<file path="config.mk">
export PLATFORM = asap7
export DESIGN_NAME = bn_pass_controller
export DESIGN_NICKNAME = d
export VERILOG_FILES = /design/src/rtl/bn_pass_controller.sv
export SDC_FILE = /design/constraint.sdc
export NUM_CORES = 1
export LEC_CHECK = 0
export BUFFER_PORTS_ARGS = -buffer_cell BUFx2_ASAP7_75t_R
export CORE_MARGIN = 1
export CORE_UTILIZATION = 25
export CORNER = TC
export DETAILED_ROUTE_END_ITERATION = 8
export PLACE_DENSITY = 0.5
export RECOVER_POWER = 100
export SLEW_MARGIN = 20
export SYNTH_ARGS = -nofsm -noshare
export SYNTH_HDL_FRONTEND = slang
export SYNTH_SLANG_ARGS = --single-unit
</file>
<file path="constraint.sdc">
# times in ps, capacitances in fF
create_clock -name clk -period 510 [get_ports clk]
set_input_delay 51 -clock clk [delete_from_list [all_inputs] [get_ports clk]]
set_output_delay 51 -clock clk [all_outputs]
set_load 1 [all_outputs]
</file>
<file path="src/rtl/bn_pass_controller.sv">
// bn_pass_controller: sequences one batch-norm layer over a BRAM-resident
// feature map. MEAN and VAR stream every element to the BN datapath, a
// sqrt handshake sits between VAR and NORM, and NORM writes each datapath
// result back in place. The PS starts and acknowledges through ps_control.
module bn_pass_controller #(
    parameter int          HEIGHT    = 4,
    parameter int          WIDTH     = 4,
    parameter int          N         = 1,
    parameter logic [31:0] BASE_ADDR = 32'h0
) (
    input  logic        clk,
    input  logic        reset,
    input  logic [31:0] ps_control,
    output logic [31:0] pl_status,
    output logic [31:0] bram_addr,
    input  logic [31:0] bram_rddata,
    output logic [31:0] bram_wrdata,
    output logic [3:0]  bram_we,
    output logic [1:0]  dp_mode,
    output logic        dp_in_valid,
    input  logic        dp_in_ready,
    output logic [31:0] dp_in_data,
    output logic        dp_in_last,
    input  logic        dp_out_valid,
    output logic        dp_out_ready,
    input  logic [31:0] dp_out_data,
    output logic        sqrt_start,
    input  logic        sqrt_done
);
    localparam int TOTAL = N * HEIGHT * WIDTH;
    // One spare bit so the index can never wrap, even at TOTAL = 1.
    localparam int IDX_W = $clog2(TOTAL) + 1;
    localparam logic [IDX_W-1:0] LAST_IDX = IDX_W'(TOTAL - 1);

    localparam logic [1:0] P_MEAN = 2'd0;
    localparam logic [1:0] P_VAR  = 2'd1;
    localparam logic [1:0] P_NORM = 2'd2;

    typedef enum logic [3:0] {
        S_IDLE, S_RD, S_RD_WAIT, S_CAP, S_ISSUE,
        S_NORM_WAIT, S_WRITE, S_SQRT_REQ, S_SQRT_WAIT, S_DONE
    } state_t;

    state_t           state, state_n;
    logic [1:0]       pass;
    logic [IDX_W-1:0] idx;
    logic             start, busy, is_last;

    logic unused_ctrl;
    assign unused_ctrl = ^ps_control[31:1];

    assign start   = ps_control[0];
    assign busy    = (state != S_IDLE) && (state != S_DONE);
    assign is_last = (idx == LAST_IDX);

    // State register
    always_ff @(posedge clk or negedge reset) begin
        if (!reset) state <= S_IDLE;
        else        state <= state_n;
    end

    // Next state: element loop, pass sequencing, handshakes and abort
    always_comb begin
        state_n = state;
        case (state)
            S_IDLE:      if (start) state_n = S_RD;
            S_RD:        state_n = S_RD_WAIT;
            S_RD_WAIT:   state_n = S_CAP;
            S_CAP:       state_n = S_ISSUE;
            S_ISSUE: begin
                if (dp_in_ready) begin
                    if (pass == P_NORM)    state_n = S_NORM_WAIT;
                    else if (!is_last)     state_n = S_RD;
                    else if (pass == P_VAR) state_n = S_SQRT_REQ;
                    else                   state_n = S_RD;
                end
            end
            S_NORM_WAIT: if (dp_out_valid) state_n = S_WRITE;
            // An abort seen in WRITE still lets the write land, then idles.
            S_WRITE: begin
                if (!start)       state_n = S_IDLE;
                else if (is_last) state_n = S_DONE;
                else              state_n = S_RD;
            end
            S_SQRT_REQ:  state_n = S_SQRT_WAIT;
            S_SQRT_WAIT: if (sqrt_done) state_n = S_RD;
            S_DONE:      if (!start) state_n = S_IDLE;
            default:     state_n = S_IDLE;
        endcase
        if (busy && !start && state != S_WRITE) state_n = S_IDLE;
    end

    // Pass, index, address and data registers move only on state transitions
    always_ff @(posedge clk or negedge reset) begin
        if (!reset) begin
            pass        <= P_MEAN;
            idx         <= '0;
            bram_addr   <= '0;
            dp_in_data  <= '0;
            bram_wrdata <= '0;
        end else if (state_n == S_IDLE) begin
            pass <= P_MEAN;
            idx  <= '0;
        end else begin
            case (state)
                S_IDLE: begin
                    pass      <= P_MEAN;
                    idx       <= '0;
                    bram_addr <= BASE_ADDR;
                end
                S_CAP: dp_in_data <= bram_rddata;
                S_ISSUE: begin
                    if (state_n == S_RD) begin
                        // Only MEAN can reach RD on its last element.
                        if (is_last) begin
                            pass      <= P_VAR;
                            idx       <= '0;
                            bram_addr <= BASE_ADDR;
                        end else begin
                            idx       <= idx + IDX_W'(1);
                            bram_addr <= bram_addr + 32'd4;
                        end
                    end
                end
                S_NORM_WAIT: if (state_n == S_WRITE) bram_wrdata <= dp_out_data;
                S_WRITE: begin
                    if (state_n == S_RD) begin
                        idx       <= idx + IDX_W'(1);
                        bram_addr <= bram_addr + 32'd4;
                    end
                end
                S_SQRT_WAIT: begin
                    if (state_n == S_RD) begin
                        pass      <= P_NORM;
                        idx       <= '0;
                        bram_addr <= BASE_ADDR;
                    end
                end
                default: ;
            endcase
        end
    end

    // Outputs decoded from the current state
    always_comb begin
        dp_in_valid  = (state == S_ISSUE);
        dp_in_last   = (state == S_ISSUE) && is_last;
        dp_out_ready = (state == S_NORM_WAIT);
        bram_we      = (state == S_WRITE) ? 4'hf : 4'h0;
        sqrt_start   = (state == S_SQRT_REQ);
        dp_mode      = pass;
        pl_status    = {28'h0, (busy ? pass : 2'b00), busy, (state == S_DONE)};
    end

endmodule
</file>
==> results of run 1 <==
[state kept, by name (all words and copies together) (netlist names)]
register,flops
idx,5
dp_in_data,32
dp_mode,2
state,4
bram_addr,30
bram_wrdata,32
[critical path, stage by stage, from the launching register on]
cell and delay (ps):
DFFASRHQNx1 92, INVx1 42, OR4x1 48, INVx1 19
AND5x1 46, OAI21x1 18, INVx1 26, OR5x1 58
BUFx2 57, OA211x2 34
[logic make-up after synthesis]
kind of cell | Yosys count | share of synthesized area
other | 2 | 0.001086
DFF | 105 | 0.4939
xor gates and xnor gates | 4 | 0.008142
buffers and inverters | 181 | 0.1290
and+or+nand+nor | 169 | 0.1936
AOI/OAI and AO/OA | 136 | 0.1742
[metrics by stage]
step	worst slack [ps]	cells	util	total power (W)
2_1_floorplan	110.3	730	-	0.0006683
3_3_place_gp	66.95	986	0.3113	0.0007877
3_5_place_dp	66.65	989	0.3139	0.0007890
4_1_cts	60.85	1038	0.3269	0.0009297
5_1_grt	27.12	1044	0.3256	0.0009595
6_report	48.86	1044	0.3256	0.0009152
[cells in the mapped netlist]
| cell type | number |
|---|---|
| INVx1 | 111 |
| DFFASRHQNx1 | 105 |
| AO21x1 | 75 |
| AND3x1 | 53 |
| BUFx2 | 52 |
| NOR2x1 | 40 |
| OAI21x1 | 17 |
| AND2x2 | 15 |
| OA211x2 | 14 |
| OA21x2 | 14 |
| OR3x1 | 13 |
| OR4x1 | 11 |
| NAND2x1 | 10 |
| AND4x1 | 7 |
| AOI21x1 | 7 |
| OR2x2 | 7 |
| BUFx3 | 6 |
| OR5x1 | 6 |
| INVx2 | 5 |
| BUFx6f | 4 |
| AND5x1 | 3 |
| BUFx4f | 3 |
| AO31x2 | 2 |
| AO32x1 | 2 |
| OR4x2 | 2 |
| XNOR2x2 | 2 |
| AND4x2 | 1 |
| AND5x2 | 1 |
| AO221x1 | 1 |
| AOI211x1 | 1 |
| AOI22x1 | 1 |
| OA221x2 | 1 |
| OA31x2 | 1 |
| TIEHIx1 | 1 |
| TIELOx1 | 1 |
| XNOR2x1 | 1 |
| XOR2x2 | 1 |
[final timing paths]
kind / endpoint / cells after the start / slack [ps] / start
max: bram_addr[8]$_DFFE_PN0P_ / 9 / 49 / state[3]$_DFF_PN0_
min: bram_wrdata[0]$_DFFE_PN0P_ / 4 / 8 / dp_out_data[0]
max reg2reg: bram_addr[8]$_DFFE_PN0P_ / 9 / 49 / state[3]$_DFF_PN0_
min reg2reg: dp_in_data[20]$_DFFE_PN0P_ / 2 / 68 / dp_in_data[20]$_DFFE_PN0P_
max in group asynchronous: bram_addr[17]$_DFFE_PN0P_ / 5 / 284 / reset
min in group asynchronous: idx[1]$_DFFE_PN0P_ / 3 / 12 / reset
[cell type report]
class / instances / area share
Clock buffer: 10 / 0.01055
Clock inverter: 6 / 0.006046
Inverter: 116 / 0.04893
Multi-Input combinational cell: 309 / 0.2922
Sequential cell: 105 / 0.3839
Tap cell: 132 / 0.03712
Tie cell: 135 / 0.05695
Timing Repair Buffer: 231 / 0.1644
[where the power goes]
part | switching, W | internal, W | total [W]
logic | 0.000252 | 0.000198 | 0.000451
clock network | 0.0000902 | 0.0000463 | 0.000136
registers | 0.0000356 | 0.000293 | 0.000328
[what timing repair did]
action | in CTS | in global routing
setup buffers | 0 | 0
setup endpoints to repair | 0 | 0
hold endpoints to repair | 42 | 6
hold buffers | 33 | 6
[routing by layer]
layer  GRT usage  up-vias  wire length, µm
M6             0        0                0
M2        0.1479     3406              860
M3        0.1073      314              877
M5       0.02406        0               94
M7             0        -                0
M4       0.02075      113              155
M1             -     2395                -
==> summary.md, run 1 <==
| Metric | Value |
|---|---|
| Status | completed |
| Power per cell area | just under 9000 nW/µm² |
| Unrepaired setup endpoints after global routing | false |
| Required @ worst endpoint | around 560 ps |
| Critical Setup Path Class | register to register |
| Clock Tree Buf Depth | 2 |
| Maximum vdd drop | roughly 0.0028 V |
| Post-CTS sizing | 0 |
| Crit path capture type | register |
| Cell area after synthesis | approximately 81 µm² |
| # Max-Cap Violations | 0 |
| FILL cells | around 1600 |
| Wire length per cell | roughly 1.9 µm |
| Final setup violation count | 0 |
| Cells after Synth | 597 |
| Syn_area_per_cell | 0.1350 µm² |
| Via density | around 6.0 |
| Chip height | between 15 and 20 µm |
| Achievable Freq | between 2000 and 2500 MHz |
| Vias in the first global route | around 5600 |
| Rel. slew slack | 0.5754 |
| Post-DP HPWL | between 1 and 1.5 mm |
| DRT iter0 DRCs | between 80 and 90 |
| Clock transition at path regs | ~33 ps |
| Worst Tran Pin Value | roughly 140 ps |
| FF+latch area | about 40 µm² |
| Critical Path AT | 513 ps |
| Clock sinks | between 100 and 150 |
| GPL Wtd Cong | 0.5336 |
| Worst min-delay path class | primary input to register |
| Fin nets | approximately 1000 |
| Gr usage total | 0.06068 |
| First-pass GRT wire length | just over 3 mm |
| Root Buffer | BUFx4 |
| Tcrit/Tclk final | 0.9042 |
| Residual DRC | 0 |
| Largest cells by area after synthesis | DFFASRHQNx1 49%, AO21x1 8.1%, INVx1 6.0%, AND3x1 5.8%, BUFx2 4.7% |
| First-pass iteration count of the detailed router | 3 |
| Footprint of the multi-input gates | just over 30 µm² |
| Num rows | 66 |
| Port bufs | roughly 180 |
| Final Max Tran Viols | 0 |
| Startpoint Class | register |
| Commonest non-fill, non-tap cells in the layout | 225 x BUFx2, 116 x INVx1, 105 x DFFASRHQNx1, 105 x TIEHIx1, 75 x AO21x1 |
| Final Routed Wirelength | ~2.0 mm |
| Num CTS Buffers | 9 |
| Min Tclk post-route | 461.1 ps |
| Largest net degree at the start of global routing | just under 50 |
| Die area | roughly 400 µm² |
| # diodes | 0 |
| Synth top area share | 0.4939 |
| Crit Path Max Fanout | 17 |
| Netlist cell types | 37 |
| Synth area leader | DFFASRHQNx1 |
| Total Neg Setup Slack | 0 ps |
| Core area | about 320 µm² |
| Synth Warn # | 1 |
| Final Skew | 5.963 ps |
| Overflow after GRT | 0 |
| Leakage | roughly 77 nW |
| Yosys reg bits | 105 |
| Most common cell after layout, fill and taps aside | BUFx2 |
| Final instance area | 103.7 µm² |
| P&R area growth vs syn | 28.68% |
| Final Hold Viols | 0 |
| Routed Antenna Nets | 0 |
| Share of layout cells above drive strength 1 | 0.3377 |
| Post-synthesis sequential area ratio | 0.4939 |
| Hold Slack | slightly below 8 ps |
| Cell Area, Placed | ~100 µm² |
| Initial core utilization | 0.2530 |
| Total I/O pin count | between 200 and 250 |
| Later-pin clock latency in the skew report | between 70 and 80 ps |
| CTS tree | done |
| Max H-tree Level | 3 |
| Via count | ~6200 |
| Die W | 19.95 µm |
No activity file was read; power rests on OpenSTA's default activity.
==> run 2: changes to the inputs <==
- BUFFER_PORTS_ARGS: -buffer_cell BUFx2_ASAP7_75t_R -> not set
- DONT_BUFFER_PORTS: not set -> 1
- PLACE_DENSITY: 0.5 -> 0.38
==> run 2 against run 1 <==
The run now ends with max-capacitance violations, max-slew violations unresolved; core utilization shrank 2.8 points; final area shrank 8.7%; largest power group unchanged; sequential power is essentially flat; largest cell class unchanged; via count shrank 5.2%.
==> summary.md, run 2 (synthesis results as in run 1) <==
| Metric | Value |
|---|---|
| Post-DP HPWL | around 1.4 mm |
| Sw Pwr | about 0.00037 W |
| Status | complete, but fails checks |
| Cell Area, Placed | between 80 and 90 µm² |
| Gate power share | 0.466 |
| Worst path slowest cell | DFFASRHQNx1 |
| Registers with the most flip-flops | bram_wrdata (32), dp_in_data (32), bram_addr (30) |
| Clock sinks | about 110 |
| Final instance area | between 90 and 100 µm² |
| Worst Tran Pin Value | 489.4 ps |
| GPL Wtd Cong | approximately 0.56 |
| Part of the power in the clock network | 0.151 |
| Routed Antenna Nets | 0 |
| Critical Setup Path Class | register to register |
| Port bufs | 0 |
| Die W | between 15 and 20 µm |
| Commonest non-fill, non-tap cells in the layout | 115 x INVx1, 109 x BUFx2, 105 x DFFASRHQNx1, 105 x TIEHIx1, 75 x AO21x1 |
| Power per cell area | just over 9000 nW/µm² |
| Final Routed Wirelength | 1.991 mm |
| Hold Slack | 5.310 ps |
| # diodes | 0 |
| Switching Fraction | 0.4268 |
| Required @ worst endpoint | roughly 560 ps |
| Unrepaired setup endpoints after global routing | false |
| Reg-to-reg startpoint | state[3]$_DFF_PN0_ |
| Chip height | roughly 20 µm |
| Share of power burned in registers | 0.383 |
| Leakage | about 66 nW |
| Worst min-delay path class | primary input to register |
| Fin nets | between 800 and 900 |
| Slowest stage delay, CP | a little over 90 ps |
| Residual DRC | 0 |
| Routed wl M3 | approximately 880 µm |
| Via density | about 6.4 |
| Final Hold Viols | 0 |
| Core area | between 300 and 400 µm² |
| Critical Path Start | state[3]$_DFF_PN0_ |
| Gr usage total | 0.05951 |
| Critical path, cell by cell | INVx1, OR4x1, INVx2, AND5x1, OAI21x1, INVx1, OR4x2, BUFx2, OAI21x1, OA211x2 |
| Maximum vdd drop | around 0.0024 V |
| Crit Path Max Fanout | 24 |
| Max H-tree Level | 3 |
| Total I/O pin count | 239 |
| Hold Path Stages | 3 |
| Final setup violation count | 0 |
| Tcrit/Tclk final | 0.9407 |
| Via count | approximately 6000 |
| Later-pin clock latency in the skew report | between 60 and 70 ps |
| Num rows | 66 |
| Clock Tree Buf Depth | 2 |
| Largest net degree at the start of global routing | approximately 110 |
| Rel. slew slack | -0.5294 |
| Crit path capture type | register |
| Share of layout cells above drive strength 1 | 0.2374 |
| Min Tclk post-route | ~480 ps |
| Routed M2 length | just under 800 µm |
| Final Skew | roughly 6.2 ps |
| Die area | around 400 µm² |
| Total Neg Setup Slack | 0 ps |
| Final Max Tran Viols | ~110 |
| Vias in the first global route | around 5500 |
| Clock transition at path regs | ~34 ps |
| Achievable Freq | 2084 MHz |
| First-pass iteration count of the detailed router | 4 |
| Int Pwr | between 0.0004 and 0.0005 W |
| Cell count of the worst reg-to-reg path | 10 |
| # Max-Cap Violations | 1 |
| Root Buffer | BUFx4 |
| Overflow after GRT | 0 |
| CTS tree | done |
| First-pass GRT wire length | 3.003 mm |
| Min-delay src | bram_rddata[30] |
| Wire length per cell | ~2.2 µm |
| FILL cells | about 1500 |
| Setup Buffers After CTS | 0 |
| Startpoint Class | register |
| P&R area growth vs syn | 17.51% |
| Most common cell after layout, fill and taps aside | INVx1 |
| WL M4 | slightly above 200 µm |
| Num CTS Buffers | 9 |
| DRT iter0 DRCs | ~170 |
| Critical Path AT | 533 ps |
| Violated checks | max-capacitance violations, max-slew violations |
| Initial core utilization | 0.2530 |
[run 2: cell types whose count changed in the layout (fill, tap and decap cells not counted), sizes merged]
cell | before | now
INV | 122 | 121
BUF | 241 | 122
[run 2: worst paths after layout]
check | to | slack, ps
setup / recovery | bram_addr[9]$_DFFE_PN0P_ | 30
hold / removal | dp_in_data[30]$_DFFE_PN0P_ | 5
setup reg to reg | bram_addr[9]$_DFFE_PN0P_ | 30
hold reg to reg | dp_in_data[9]$_DFFE_PN0P_ | 74
max in group asynchronous | bram_addr[22]$_DFFE_PN0P_ | 314
min in group asynchronous | dp_in_data[0]$_DFFE_PN0P_ | 99
[run 2: cell type report]
cell class | instances | area, µm² | share of cell area
Tap cell | 132 | 3.849 | 0.04065
Timing Repair Buffer | 111 | 8.209 | 0.08668
Clock buffer | 11 | 1.064 | 0.01124
Inverter | 116 | 5.088 | 0.05373
Sequential cell | 105 | 39.80 | 0.4203
Tie cell | 135 | 5.905 | 0.06236
Clock inverter | 5 | 0.4957 | 0.005235
Multi-Input combinational cell | 309 | 30.28 | 0.3198
[run 2: metrics by stage]
stage	power [W]	cells	utilization	worst slack [ps]
after CTS	0.0008749	923	0.2980	42.81
after floorplan	0.0006683	730	-	110.3
after global routing	0.0009012	924	0.2973	14.99
final	0.0008618	924	0.2973	30.24
after global placement	0.0007059	809	0.2703	64.91
after detailed placement	0.0007066	809	0.2703	61.64
[run 2: what timing repair did]
item                                   4_1_cts  5_1_grt
setup endpoints to repair                    0        0
hold buffers                                98        1
endpoints found under the hold margin      170        1
[run 2: per-layer routing]
layer | track usage | part of all wire
M2 | 0.1350 | 0.40
M3 | 0.1084 | 0.44
M4 | 0.02586 | 0.10
M5 | 0.02467 | 0.057
M6 | 0 | 0
M7 | 0 | 0
[run 2: worst max-delay path: cells and delay by family (launching register included)]
| kind | cells | cell delay, ps |
|---|---|---|
| and+or+nand+nor | 3 | 146 |
| buffers and inverters | 4 | 140 |
| DFF | 1 | 93 |
| AOI/OAI and AO/OA | 3 | 67 |
[run 2: power by group through the flow]
stage / clock, W / combinational, W / sequential [W]
floorplan: 0 / 0.000335 / 0.000333
global placement: 0 / 0.000369 / 0.000337
CTS: 0.000136 / 0.000409 / 0.000330
global route: 0.000141 / 0.000425 / 0.000334
finish: 0.000130 / 0.000402 / 0.000330
detailed placement: 0 / 0.000369 / 0.000337
==> run 3: changes to the inputs <==
- PLACE_DENSITY: 0.38 -> 0.39
- clock period: 510 -> 405 ps (I/O delays scaled with it)
==> run 3 against run 2 <==
The run still ends with max-capacitance violations, max-slew violations unresolved; largest power group unchanged; count of clock-buffer cells in the layout fell by 1; combinational power rose by 37%; critical path depth did not move; final cell count rose by 10%; sequential cell count did not move; fmax rose by 22%; critical path type unchanged; setup slack got worse by 19 ps; largest cell class unchanged.
==> summary.md, run 3 (synthesis results as in run 1) <==
| Metric | Value |
|---|---|
| Gr usage total | 0.06331 |
| Share of power burned in registers | 0.363 |
| Worst Tran Pin Value | 533.9 ps |
| Later-pin clock latency in the skew report | approximately 71 ps |
| Critical Path AT | 446 ps |
| DRT iter0 DRCs | roughly 160 |
| Clock transition at path regs | approximately 33 ps |
| Fin nets | between 900 and 1000 |
| Vias in the first global route | 5909 |
| Critical Path Start | state[3]$_DFF_PN0_ |
| Max H-tree Level | 3 |
| Final Routed Wirelength | around 2.1 mm |
| Hold worst-path end | bram_wrdata[1]$_DFFE_PN0P_ |
| Largest net degree at the start of global routing | between 100 and 150 |
| Num rows | 66 |
| Slowest stage delay, CP | 71 ps |
| Residual DRC | 0 |
| WL M4 | ~200 µm |
| Startpoint Class | register |
| Required @ worst endpoint | about 460 ps |
| Routed wl M3 | slightly below 1 mm |
| Cell Area, Placed | between 80 and 90 µm² |
| Final Max Tran Viols | between 100 and 150 |
| Crit Path Max Fanout | 16 |
| Cell count of the worst reg-to-reg path | 10 |
| R2r setup slk | 11 ps |
| Non-filler cells, final | around 1000 |
| Clock Tree Buf Depth | 2 |
| Sw Pwr | approximately 0.00048 W |
| Rel. slew slack | -0.6683 |
| Reg-to-reg startpoint | state[3]$_DFF_PN0_ |
| Final instance area | approximately 100 µm² |
| Share of layout cells above drive strength 1 | 0.3300 |
| Chip height | between 15 and 20 µm |
| Final Skew | ~6.1 ps |
| Worst min-delay path class | primary input to register |
| Switching Fraction | 0.4214 |
| Dpl cells | about 840 |
| Part of the power in the clock network | 0.153 |
| CTS tree | done |
| GPL Wtd Cong | approximately 0.57 |
| Via density | approximately 6.3 |
| CP Buf/Inv Count | 3 |
| Critical Setup Path Class | register to register |
| P&R area growth vs syn | 27.70% |
| First-pass iteration count of the detailed router | 4 |
| Critical path, cell by cell | BUFx3, XNOR2x1, AND3x1, AO221x1, OAI21x1, INVx2, OR4x2, NAND2x1, BUFx4f, AO21x1 |
| Worst path slowest cell | DFFASRHQNx1 |
| Most common cell after layout, fill and taps aside | BUFx2 |
| Critical path's top delay family | simple AND/OR/NAND/NOR gates |
| Worst r2r dst | dp_in_data[24]$_DFFE_PN0P_ |
| Unrepaired setup endpoints after global routing | false |
| Hold Path Stages | 3 |
| Int Pwr | 0.0006563 W |
| Maximum vdd drop | between 0.002 and 0.003 V |
| Tcrit/Tclk final | 0.9728 |
| Routed Antenna Nets | 0 |
| # Max-Cap Violations | 1 |
| Min Tclk post-route | between 300 and 400 ps |
| Commonest non-fill, non-tap cells in the layout | 177 x BUFx2, 109 x INVx1, 105 x DFFASRHQNx1, 105 x TIEHIx1, 75 x AO21x1 |
| Core area | 318.5 µm² |
| Status | complete, but fails checks |
| Die area | 398.1 µm² |
| Leakage | 75.24 nW |
| Total I/O pin count | ~240 |
| Routed M2 length | between 800 and 900 µm |
| Total Neg Setup Slack | 0 ps |
| Post-DP HPWL | 1.466 mm |
| Setup slack at placement | approximately 1.1 ps |
| # diodes | 0 |
| Final Hold Viols | 0 |
| Clock sinks | roughly 110 |
| Root Buffer | BUFx4 |
| Gate power share | 0.484 |
| Via count | around 6400 |
| Achievable Freq | between 2000 and 3000 MHz |
| Initial core utilization | 0.2530 |
| Registers with the most flip-flops | bram_wrdata (32), dp_in_data (32), bram_addr (30) |
| Die W | 19.95 µm |
| Power per cell area | 11020 nW/µm² |
| First-pass GRT wire length | approximately 3.2 mm |
| Min-delay src | dp_out_data[1] |
| Overflow after GRT | 0 |
| Wire length per cell | 2.099 µm |
| Violated checks | max-capacitance violations, max-slew violations |
| Num CTS Buffers | 9 |
| Worst setup margin | about 11 ps |
| Crit path capture type | register |
| Port bufs | 0 |
| Final setup violation count | 0 |
==> run 3: changes by cell type in the layout (fill, tap and decap cells not counted), sizes merged <==
cell / delta
BUF: +95
CKINVDC: +1
==> run 3: final cells by class <==
type | count | area [µm²]
fillers | 1476 | 215.6
repair buffers | 207 | 15.91
multi-input cells | 309 | 30.33
inverters | 116 | 5.176
clock buffers | 10 | 1.123
clock inverters | 6 | 0.8165
flip-flops and latches | 105 | 39.80
well taps | 132 | 3.849
tie cells | 135 | 5.905
==> run 3: layer usage <==
metal,track usage,share of wire,up-vias
M7,0,0,-
M6,0,0,0
M5,0.02195,0.045,0
M4,0.02625,0.095,119
M3,0.1175,0.45,427
M2,0.1462,0.41,3536
M1,-,-,2348
==> run 3: power by group through the flow <==
stage / sequential, W / combinational, W / clock, W
2_1_floorplan: 0.000419 / 0.000422 / 0
3_3_place_gp: 0.000420 / 0.000502 / 0
3_5_place_dp: 0.000420 / 0.000505 / 0
4_1_cts: 0.000411 / 0.000542 / 0.000181
5_1_grt: 0.000417 / 0.000579 / 0.000191
6_report: 0.000412 / 0.000549 / 0.000174
==> run 3: worst max path at each step <==
stage / end / slack [ps] / depth (start not counted)
after floorplan: bram_addr[31]$_DFFE_PN0P_ / 5 / 9
after global placement: dp_in_data[14]$_DFFE_PN0P_ / 5 / 10
after detailed placement: dp_in_data[6]$_DFFE_PN0P_ / 1 / 10
after CTS: dp_in_data[20]$_DFFE_PN0P_ / 3 / 10
after global routing: dp_in_data[25]$_DFFE_PN0P_ / 0.5 / 11
final: dp_in_data[24]$_DFFE_PN0P_ / 11 / 10
==> run 3: repair_timing <==
item,4_1_cts,5_1_grt
hold buffers,148,17
endpoints found under the setup margin,23,47
setup buffers,1,2
gates cloned,0,1
endpoints found under the hold margin,172,22
pin swaps,0,1
==> run 3: tightest hold or removal path, cell delays in order <==
cell and delay, ps:
BUFx2 15, BUFx2 18, AO21x1 21
==> run 3: through the flow <==
step / hold slack [ps] / total power (W) / utilization
floorplan: 19.34 / 0.0008415 / -
detailed placement: 24.71 / 0.0009250 / 0.2788
global placement: 25.97 / 0.0009228 / 0.2788
CTS: 0.07040 / 0.001135 / 0.3193
finish: 7.538 / 0.001134 / 0.3231
global route: 1.425 / 0.001186 / 0.3231
